[config.mk]
export PLATFORM = asap7
export DESIGN_NAME = mul16_share_sched
export DESIGN_NICKNAME = d
export VERILOG_FILES = /design/src/rtl/mul16_share_pkg.sv /design/src/rtl/mul16_evo312.sv /design/src/rtl/mul16_share_sched_rr_arbiter.sv /design/src/rtl/mul16_share_sched.sv
export SDC_FILE = /design/constraint.sdc
export NUM_CORES = 1
export LEC_CHECK = 0
export ABC_AREA = 1
export BUFFER_PORTS_ARGS = -buffer_cell BUFx2_ASAP7_75t_R
export CAP_MARGIN = 30
export CORE_MARGIN = 0.5
export CORE_UTILIZATION = 50
export CORNER = BC
export CTS_BUF_LIST = BUFx16f_ASAP7_75t_R
export DETAILED_ROUTE_END_ITERATION = 10
export HOLD_SLACK_MARGIN = 15.0
export MAX_ROUTING_LAYER = M5
export PLACE_DENSITY = 0.78
export SYNTH_ARGS = -nofsm -noshare
export SYNTH_HDL_FRONTEND = slang
export SYNTH_SLANG_ARGS = --single-unit
[constraint.sdc]
# times in ps, capacitances in fF
create_clock -name clk -period 780 [get_ports clk]
set_input_delay 117 -clock clk [delete_from_list [all_inputs] [get_ports clk]]
set_output_delay 117 -clock clk [all_outputs]
set_load 2 [all_outputs]
[src/rtl/mul16_share_pkg.sv]
// Shared types and sizing for the time-shared 16x16 multiplier scheduler.
package mul16_share_pkg;

   localparam int unsigned NUM_REQ_DEF = 4;
   localparam int unsigned ID_W_DEF    = 2;
   localparam int unsigned ID_MAX_W    = 3;
   localparam int unsigned OP_W        = 16;
   localparam int unsigned PROD_W      = 32;

   typedef struct packed {
      logic [OP_W-1:0]     a;
      logic [OP_W-1:0]     b;
      logic [ID_MAX_W-1:0] id;
   } op_t;

endpackage

[src/rtl/mul16_evo312.sv]
// Approximate 16x16 unsigned multiplier: product columns 0..7 are OR-compressed
// (carries dropped), columns 8 and up are summed exactly.
module mul16_evo312 (
   input  logic [15:0] a,
   input  logic [15:0] b,
   output logic [31:0] y
);

   logic [31:0] row;
   logic [31:0] lo_or;
   logic [31:0] hi_sum;

   always_comb begin
      row    = '0;
      lo_or  = '0;
      hi_sum = '0;
      for (int unsigned j = 0; j < 16; j++) begin
         row    = {16'd0, a & {16{b[j]}}} << j;
         lo_or  = lo_or | (row & 32'h0000_00FF);
         hi_sum = hi_sum + (row & 32'hFFFF_FF00);
      end
      y = hi_sum | lo_or;
   end

endmodule

[src/rtl/mul16_share_sched_rr_arbiter.sv]
// Round-robin arbiter: wrap-around priority search from ptr, one-hot grant,
// pointer moves past the winner only when the grant is accepted.
module rr_arbiter #(
   parameter int unsigned NUM_REQ = 4,
   parameter int unsigned ID_W    = 2
) (
   input  logic               clk,
   input  logic               rst_n,
   input  logic [NUM_REQ-1:0] req,
   input  logic               accept,
   output logic [NUM_REQ-1:0] grant,
   output logic [ID_W-1:0]    grant_id,
   output logic               grant_vld
);

   logic [ID_W-1:0] ptr;

   always_comb begin
      int unsigned     idx;
      logic [ID_W-1:0] sel;
      idx       = 0;
      sel       = '0;
      grant     = '0;
      grant_id  = '0;
      grant_vld = 1'b0;
      for (int unsigned k = 0; k < NUM_REQ; k++) begin
         idx = 32'(ptr) + k;
         if (idx >= NUM_REQ) idx = idx - NUM_REQ;
         sel = ID_W'(idx);
         if (!grant_vld && req[sel]) begin
            grant_vld  = 1'b1;
            grant[sel] = 1'b1;
            grant_id   = sel;
         end
      end
   end

   always_ff @(posedge clk or negedge rst_n) begin
      if (!rst_n) begin
         ptr <= '0;
      end else if (accept) begin
         ptr <= (32'(grant_id) == NUM_REQ - 1) ? '0 : grant_id + 1'b1;
      end
   end

endmodule

[src/rtl/mul16_share_sched.sv]
// Shares one mul16_evo312 among NUM_REQ valid/ready requesters; operands and
// product are registered so the multiplier sits alone between two flop stages.
module mul16_share_sched
   import mul16_share_pkg::*;
#(
   parameter int unsigned NUM_REQ = NUM_REQ_DEF,
   parameter int unsigned ID_W    = ID_W_DEF
) (
   input  logic                    clk,
   input  logic                    rst_n,
   input  logic [NUM_REQ-1:0]      req_valid,
   output logic [NUM_REQ-1:0]      req_ready,
   input  logic [NUM_REQ*OP_W-1:0] req_a,
   input  logic [NUM_REQ*OP_W-1:0] req_b,
   output logic                    rsp_valid,
   input  logic                    rsp_ready,
   output logic [ID_W-1:0]         rsp_id,
   output logic [PROD_W-1:0]       rsp_c,
   output logic                    busy,
   output logic [31:0]             ops_done
);

   logic [NUM_REQ-1:0] grant;
   logic [ID_W-1:0]    grant_id;
   logic               grant_vld;
   logic               s1_vld;
   op_t                op;
   logic [PROD_W-1:0]  prod;
   logic               adv1;
   logic               adv2;
   logic               accept;

   // Stage 2 frees up when empty or draining; stage 1 when empty or moving on.
   assign adv2      = !rsp_valid || rsp_ready;
   assign adv1      = !s1_vld || adv2;
   assign accept    = grant_vld && adv1 && rst_n;
   assign req_ready = grant & {NUM_REQ{adv1 && rst_n}};
   assign busy      = s1_vld || rsp_valid;

   rr_arbiter #(
      .NUM_REQ (NUM_REQ),
      .ID_W    (ID_W)
   ) u_arb (
      .clk       (clk),
      .rst_n     (rst_n),
      .req       (req_valid),
      .accept    (accept),
      .grant     (grant),
      .grant_id  (grant_id),
      .grant_vld (grant_vld)
   );

   mul16_evo312 u_mul (
      .a (op.a),
      .b (op.b),
      .y (prod)
   );

   always_ff @(posedge clk or negedge rst_n) begin
      if (!rst_n) begin
         s1_vld <= 1'b0;
         op     <= '0;
      end else if (adv1) begin
         s1_vld <= accept;
         if (accept) begin
            op.a  <= req_a[OP_W*grant_id +: OP_W];
            op.b  <= req_b[OP_W*grant_id +: OP_W];
            op.id <= ID_MAX_W'(grant_id);
         end
      end
   end

   always_ff @(posedge clk or negedge rst_n) begin
      if (!rst_n) begin
         rsp_valid <= 1'b0;
         rsp_c     <= '0;
         rsp_id    <= '0;
         ops_done  <= '0;
      end else begin
         if (adv2) begin
            rsp_valid <= s1_vld;
            if (s1_vld) begin
               rsp_c  <= prod;
               rsp_id <= op.id[ID_W-1:0];
            end
         end
         if (rsp_valid && rsp_ready) ops_done <= ops_done + 32'd1;
      end
   end

endmodule
## Word level (Yosys, flattened, before mapping)

Index checks and enable logic that the tools add are counted.

| storage, ports and cells | value |
|---|---|
| register bits after elaboration | 104 |
| bits in latches | 0 |
| RAM bits | 0 |
| ROM bits | 0 |
| input port bits | 135 |
| output and inout port bits | 72 |
| logic and storage cells | 130 |
| memories | 0 |

| cells by class | value |
|---|---|
| $add $sub $neg | 24 |
| multiply operators | 0 |
| div/mod/pow operators | 0 |
| magnitude comparators | 12 |
| eq/ne operators | 1 |
| shifts and indexed selects | 2 |
| mux-type cells | 33 |
| bitwise operators | 28 |
| reductions and logical operators | 21 |

Operators with widths:

| kind | number |
|---|---|
| $and 16x16->16 | 16 |
| $or 32x8->32 | 6 |
| $shiftx 64x7->16 | 2 |
| $add 32x1->32 const B | 1 |
| $add 32x18->32 | 1 |
| $add 32x19->32 | 1 |
| $add 32x20->32 | 1 |
| $add 32x21->32 | 1 |
| $add 32x22->32 | 1 |
| $add 32x23->32 | 1 |
| $add 32x24->32 | 1 |
| $add 32x25->32 | 1 |
| $add 32x26->32 | 1 |
| $add 32x27->32 | 1 |
| $add 32x28->32 | 1 |
| $add 32x29->32 | 1 |
| $add 32x30->32 | 1 |
| $add 32x31->32 | 1 |
| $or 32x32->32 | 1 |
| $add 16x17->18 | 1 |
| $mux 2 | 9 |
| $mux 4 | 4 |
| $lt 2x3->1 const B | 4 |
| $mux 1 | 12 |
| other kinds (17) | 51 |

## Longest topological paths before layout

Gate-level depths: netlist of the first run.

| depth | value |
|---|---|
| depth after elaboration | 17 |
| gate-level depth with buffers | 36 |
| mapped depth without buffers | 35 |

## Hierarchy

Synthesis of the first run repeated with hierarchy kept, for this count alone.

| second synthesis, totals | value |
|---|---|
| cell total of the unflattened synthesis | 1,870 |
| area, all modules | 215.478 µm² |

Modules (own cells, without submodules):

| module | times used | cells each | area each (µm²) | sequential area each (µm²) |
|---|---|---|---|---|
| mul16_evo312 | 1 | 1,063 | 111.027 | 0.000 |
| mul16_share_sched | 1 | 727 | 95.951 | 38.666 |
| rr_arbiter | 1 | 80 | 8.500 | 0.758 |

## Least setup slack after synthesis of the first run

Ideal clock, no wire load.

| timing path | value |
|---|---|
| kind | register to register |
| start point | register, netlist name op[27] |
| end point | register rsp_c[28] |
| library setup time | 14.8 ps |
| arrival | 685.8 ps |
| data required time | 765.2 ps |
| slack | 79.4 ps |
| cell stages (with the launch flop) | 35 |
| path buffers | 2 |
| clock period less this slack | 700.6 ps |
| cells stage by stage | DFFASRHQNx1 > BUFx2 > BUFx2 > OR2x2 > FAx1 > AND3x1 > AO221x1 > XOR2x2 > FAx1 > INVx1 > FAx1 > INVx1 > FAx1 > INVx1 > FAx1 > INVx1 > FAx1 > XNOR2x2 > NOR2x1 > FAx1 > INVx1 > FAx1 > INVx1 > FAx1 > INVx1 > AO21x1 > AOI21x1 > OAI21x1 > AO21x1 > NAND3x1 > NAND2x1 > NAND2x1 > NAND2x1 > XOR2x2 > AO21x1 |

| between the ends | value |
|---|---|
| word-level cells in the longest chain between the ends | 17 |
| elaborated cells on any way between the ends | 32 |
| those cells by class | add/sub: 15; bitwise: 17 |

Ends and longest elaborated chain:

| what | RTL line | text |
|---|---|---|
| $and 16x16->16 | mul16_evo312.sv:18 | `row = {16'd0, a & {16{b[j]}}} << j;` |
| $add 16x17->18 | mul16_evo312.sv:20 | `hi_sum = hi_sum + (row & 32'hFFFF_FF00);` |
| $add 32x18->32 | mul16_evo312.sv:20 |  |
| $add 32x19->32 | mul16_evo312.sv:20 |  |
| $add 32x20->32 | mul16_evo312.sv:20 |  |
| $add 32x21->32 | mul16_evo312.sv:20 |  |
| $add 32x22->32 | mul16_evo312.sv:20 |  |
| $add 32x23->32 | mul16_evo312.sv:20 |  |
| $add 32x24->32 | mul16_evo312.sv:20 |  |
| $add 32x25->32 | mul16_evo312.sv:20 |  |
| $add 32x26->32 | mul16_evo312.sv:20 |  |
| $add 32x27->32 | mul16_evo312.sv:20 |  |
| $add 32x28->32 | mul16_evo312.sv:20 |  |
| $add 32x29->32 | mul16_evo312.sv:20 |  |
| $add 32x30->32 | mul16_evo312.sv:20 |  |
| $add 32x31->32 (*) | mul16_evo312.sv:20 |  |
| $or 32x32->32 (*) | mul16_evo312.sv:22 | `y = hi_sum \| lo_or;` |
| end signal, assigned | mul16_share_sched.sv:83 | `rsp_c <= prod;` |
| end, declared | mul16_share_sched.sv:18 | `output logic [PROD_W-1:0] rsp_c,` |

Mark *: on every way between the ends. The rest lies on a longest branch, timed or not.
A chain may end at the register's enable or synchronous reset.

## Final worst setup path of the first run

| timing path | value |
|---|---|
| start point | register, netlist name op[3] |
| end point | register rsp_c[30] |

| between the ends | value |
|---|---|
| word-level cells in the longest chain between the ends | 17 |

Ends and longest elaborated chain:

| what | RTL line |
|---|---|
| $and 16x16->16 | mul16_evo312.sv:18 |
| $add 16x17->18 | mul16_evo312.sv:20 |
| $add 32x18->32 | mul16_evo312.sv:20 |
| $add 32x19->32 | mul16_evo312.sv:20 |
| $add 32x20->32 | mul16_evo312.sv:20 |
| $add 32x21->32 | mul16_evo312.sv:20 |
| $add 32x22->32 | mul16_evo312.sv:20 |
| $add 32x23->32 | mul16_evo312.sv:20 |
| $add 32x24->32 | mul16_evo312.sv:20 |
| $add 32x25->32 | mul16_evo312.sv:20 |
| $add 32x26->32 | mul16_evo312.sv:20 |
| $add 32x27->32 | mul16_evo312.sv:20 |
| $add 32x28->32 | mul16_evo312.sv:20 |
| $add 32x29->32 | mul16_evo312.sv:20 |
| $add 32x30->32 | mul16_evo312.sv:20 |
| $add 32x31->32 | mul16_evo312.sv:20 |
| $or 32x32->32 | mul16_evo312.sv:22 |

No other way between the ends.

==> impl_metrics.toml, run 1 <==
[clock_tree]
clk_latency_ps = 44
cts_hold_buf = 0
numCtsBuffers = 9
cts_tree = "done"
htree_levels = 3
clk_pin_slew_ps = 15
post-cts-setup-buffer-count = 0
numClockSinks = 104
cts_repair_resize_count = 0
cts_root_buf = "BUFx16f"
clock_path_buffers = 2

[routing]
drc = 0
viasPerCell = 6.92
routed_wl_mm = 4.17
vias = 14500
first_pass_iters = 4
ant_nets = 0
drtIter0Drc = 476
wire_per_inst_um = 1.99

[die]
ioPinCount = 207
core_um2 = 393
num_rows = 73
die_h_um = 21.0
dieArea_um2 = 441
die_w_um = 21.0
start_util_pct = 50.9

[setup_path]
cp.required_ps = 806
cp_max_fo = 9
max_stage_delay_ps = 55
critPathLaunchType = "flip-flop"
path_common_cell = "FAx1"
arrival_ps = 763
worst-setup-path-type = "flip-flop to flip-flop"
crit_path_top_delay_cell = "DFFASRHQNx1"
end_kind = "flip-flop"

[sta]
final.min_clock_period_ps = 737
setup_violations = 0
maxSlewViolCount = 0
worst_pin_slew_ps = 170
tns_ps = 0
finalCritPeriodShare_pct = 94.5
rsz0062_at_grt = "no"
finalHoldViolCount = 0
slew_headroom_pct = 46.8
max_freq_mhz = 1360
clock_skew_ps = 7.14

[cells_and_area]
area_growth_pct = 12.0
final_util_pct = 57.1
num_antenna_cells = 0
fin_nets = 2215
mostFrequentLayoutCell = "INVx1"
drive_gt1_share_pct = 27.6
layout_common_cells = "INVx1, NOR2x1, BUFx2"

[yosys]
ys_async_sr_fraction_pct = 100
synth-seq-area-share_pct = 19.7
netlist_area_um2 = 200
synth.avg_cell_area_um2 = 0.118
synthFlopType = "DFFASRHQNx1"
synth.distinct_cells = 44
syn_inst = 1690
ys_ff_latch = 104
synth_warnings = 1

[flow_run]
cap_violations = 0

[hold_path]
holdCritPathClass = "flip-flop to flip-flop"

[global_route]
overflow = 0
grt_pass1_wl_mm = 6.72
first_global_vias = 13600
grt_max_degree = 57
grtUsageTotal_pct = 15.4

[place]
routabilityCongestion = 0.685
portBuffers = 206
dp_hpwl_mm = 3.47

[outcome]
status = "finished clean"
[final timing paths]
kind	depth (start not counted)	startpoint	endpoint	slack, ps
min in group asynchronous	1	rst_n	rsp_valid	92
min	1	rsp_c[16]	rsp_c[16]	40
max	34	op[3]	rsp_c[30]	43
min reg2reg	1	rsp_c[16]	rsp_c[16]	40
max reg2reg	34	op[3]	rsp_c[30]	43
max in group asynchronous	3	rst_n	rsp_c[24]	578
[cell families (layout without fill, tap and decap cells)]
| kind of cell | after synthesis | after routing | share of synthesized area, % |
|---|---|---|---|
| flops | 104 | 104 | 19.7 |
| other cells | 1 | 104 | 0.0219 |
| compound gates | 311 | 311 | 18.0 |
| fa+ha+maj | 137 | 137 | 13.8 |
| xor+xnor | 180 | 180 | 14.5 |
| simple gates | 496 | 496 | 22.2 |
| buf+inv | 461 | 622 | 11.9 |
[per-stage QoR]
step / std cells / hold WS [ps] / worst slack, ps / area [um2]
6_report: 2100 / 39.9 / 42.9 / 224
3_5_place_dp: 2083 / 40.5 / 43.6 / 219
3_3_place_gp: 2082 / 40.0 / 54.8 / 219
4_1_cts: 2099 / 40.7 / 40.2 / 224
2_1_floorplan: 1793 / 37.9 / 79.4 / 205
5_1_grt: 2100 / 41.8 / 9.45 / 224
[flip-flops by register name, summed over array words and instances (netlist names)]
signal	flops
rsp_c	32
rsp_id	2
op	34
rsp_valid	1
u_arb.ptr	2
s1_vld	1
ops_done	32
[area by class of cell]
type                            count  area [um2]
Tap cell                          146        4.26
Clock buffer                        9        2.89
Inverter                          364        16.0
Sequential cell                   104        39.4
Multi-Input combinational cell   1124         137
Fill cell                        2057         169
Tie cell                          104        4.55
Clock inverter                      7        1.57
Timing Repair Buffer              242        18.6
[synth_stat cells, types with 5 or more instances]
cell,instances,area [um2]
NAND2x1,63,5.51
BUFx2,84,6.12
AOI21x1,52,6.07
NOR2x1,298,26.1
XNOR2x2,15,2.41
OA22x2,5,0.729
AO22x1,9,1.18
MAJx2,6,0.787
NOR2x2,7,1.02
AND2x2,43,3.76
INVx1,360,15.7
XOR2x2,162,26.0
AND3x1,57,4.99
DFFASRHQNx1,104,39.4
OAI21x1,16,1.87
AO32x1,37,4.32
OA21x2,24,2.45
AO221x1,5,0.729
FAx1,131,26.7
BUFx6f,9,1.31
AND4x1,7,0.714
AO21x1,89,7.79
OR2x2,7,0.612
AOI22x1,62,9.04
[critical path, delay by kind of cell, from the launching register on]
family	cells	cell delay [ps]
AND/OR/NAND/NOR	9	126
XOR/XNOR	2	58
AO/OA/AOI/OAI	6	106
adder cells (fa/ha/maj)	9	243
buffers and inverters	8	126
flip-flops	1	55
[per-layer routing]
| layer | up-vias | global-route usage, % | share of wire [%] | routed length (um) |
|---|---|---|---|---|
| M3 | 1024 | 24.1 | 50 | 2080 |
| M6 | 0 | - | 0 | 0 |
| M5 | 0 | 1.95 | 2.2 | 90 |
| M7 | - | - | 0 | 0 |
| M2 | 8044 | 28.1 | 36 | 1490 |
| M4 | 128 | 3.54 | 12 | 517 |
| M1 | 5346 | - | - | - |
Power of run 1 is not shown: default switching activity piles up to over one toggle a cycle in this logic, so the estimate is an artifact.
==> run 2: changes to the inputs <==
--- a/config.mk
+++ b/config.mk
@@ -15,7 +15,7 @@
 export DETAILED_ROUTE_END_ITERATION = 10
 export HOLD_SLACK_MARGIN = 15.0
 export MAX_ROUTING_LAYER = M5
-export PLACE_DENSITY = 0.78
+export PLACE_DENSITY = 0.72
 export SYNTH_ARGS = -nofsm -noshare
 export SYNTH_HDL_FRONTEND = slang
 export SYNTH_SLANG_ARGS = --single-unit
==> constraint.sdc (replaced) <==
# times in ps, capacitances in fF
create_clock -name clk -period 909 [get_ports clk]
set_input_delay 0 -clock clk [delete_from_list [all_inputs] [get_ports clk]]
set_output_delay 0 -clock clk [all_outputs]
set_load 2 [all_outputs]
==> run 2 against run 1 <==
Against the previous run: design area is 7.4% higher; final cell count is 11% higher; non-clock buffer count is 238 higher; via count is 8.2% higher; critical path type unchanged.
==> impl_metrics.toml, run 2 (same netlist as run 1, synthesis figures left out) <==
[routing]
m2_length_mm = 1.60
wl_m3_mm = 2.38
vias = 15700
m4WireLength_um = 537
drc = 0
first_pass_iters = 4
top_layer = "M5"
wire_per_inst_um = 1.99
routed_wl_mm = 4.66
ant_nets = 0
viasPerCell = 6.73
drtIter0Drc = 408

[sta]
final.min_clock_period_ps = 765
maxSlewViolCount = 0
tns_ps = 0
max_freq_mhz = 1310
clock_skew_ps = 5.31
worst_pin_slew_ps = 177
finalHoldViolCount = 0
slew_headroom_pct = 44.8
rsz0062_at_grt = "no"
setup_violations = 0
whs_ps = 16.7
finalCritPeriodShare_pct = 84.2

[outcome]
status = "finished clean"

[clock_tree]
clk_pin_slew_ps = 12
clk_latency_ps = 43
cts_tree = "done"
numCtsBuffers = 9
post-cts-setup-buffer-count = 0
numClockSinks = 104
htree_levels = 3
cts_root_buf = "BUFx16f"
clock_path_buffers = 2

[setup_path]
max_stage_delay_ps = 70
cp_max_fo = 9
critPathLaunchType = "flip-flop"
cp.required_ps = 933
arrival_ps = 790
path_common_cell = "FAx1"
worst-setup-path-type = "flip-flop to flip-flop"
crit_path_top_delay_cell = "DFFASRHQNx1"
end_kind = "flip-flop"

[cells_and_area]
area_growth_pct = 20.3
top_regs = "op: 34 flops, ops_done: 32 flops, rsp_c: 32 flops"
largest_reg_flops = 34
num_antenna_cells = 0
layout_common_cells = "BUFx2, INVx1, NOR2x1"
drive_gt1_share_pct = 35.4
mostFrequentLayoutCell = "BUFx2"
max_flop_register = "op"
fin_nets = 2453

[global_route]
grt_max_degree = 62
grt_pass1_wl_mm = 7.50
overflow = 0
grtUsageTotal_pct = 17.2
first_global_vias = 15200

[die]
core_um2 = 393
num_rows = 73
dieArea_um2 = 441
ioPinCount = 207
start_util_pct = 50.9
die_h_um = 21.0
die_w_um = 21.0

[hold_path]
holdCritPathClass = "input port to asynchronous set/reset pin"

[place]
routabilityCongestion = 0.674
dp_hpwl_mm = 3.42
portBuffers = 206

[flow_run]
cap_violations = 0
==> run 2: cell count changes in the layout (fill, tap and decap cells not counted), sizes merged <==
| cell | change |
|---|---|
| BUF | +238 |
| CKINVDC | -2 |
| INV | +2 |
==> run 2: per-layer routing <==
metal / track usage (%) / up-vias
M1: - / 5824
M2: 30.2 / 8575
M3: 27.6 / 1166
M4: 3.36 / 164
M5: 3.39 / 0
M6: - / 0
M7: - / -
==> run 2: area by class of cell <==
class / instances / area [um2]
Inverter: 364 / 16.0
Fill cell: 2053 / 152
Timing Repair Buffer: 480 / 35.7
Tie cell: 104 / 4.55
Tap cell: 146 / 4.26
Sequential cell: 104 / 39.4
Clock inverter: 7 / 1.04
Clock buffer: 9 / 2.89
Multi-Input combinational cell: 1124 / 137
==> run 2: what timing repair did <==
item / in CTS / in global routing
hold buffers: 255 / 2
hold endpoints to repair: 78 / 9
gates resized for setup: 0 / 0
setup endpoints to repair: 0 / 0
==> run 2: critical path, delay by kind of cell (launching register included) <==
family	cells	cell delay, ps
buffers and inverters	6	115
AOI/OAI and AO/OA	9	147
and+or+nand+nor	8	127
adders and majority gates	7	233
DFF	1	70
xor gates and xnor gates	2	50
==> run 2: path summary, 6_finish.rpt <==
check	end	start	cells past startpoint	slack, ps
worst min register to register	rsp_c[17]	rsp_c[17]	1	40
max in group asynchronous	op[29]	rst_n	6	826
worst max register to register	rsp_c[29]	op[3]	32	144
worst max-delay path	rsp_c[29]	op[3]	32	144
min in group clk	ops_done[24]	rsp_ready	5	21
worst min-delay path	rsp_c[5]	rst_n	6	17
==> run 2: per-stage QoR <==
stage | instance area (um2) | util [%] | cells | worst slack, ps
finish | 241 | 61.3 | 2338 | 144
global placement | 217 | 55.3 | 2063 | 161
floorplan | 205 | - | 1793 | 208
CTS | 240 | 61.1 | 2334 | 149
detailed placement | 217 | 55.3 | 2063 | 154
global route | 241 | 61.3 | 2338 | 109
Power of run 2 is left out for the same reason.
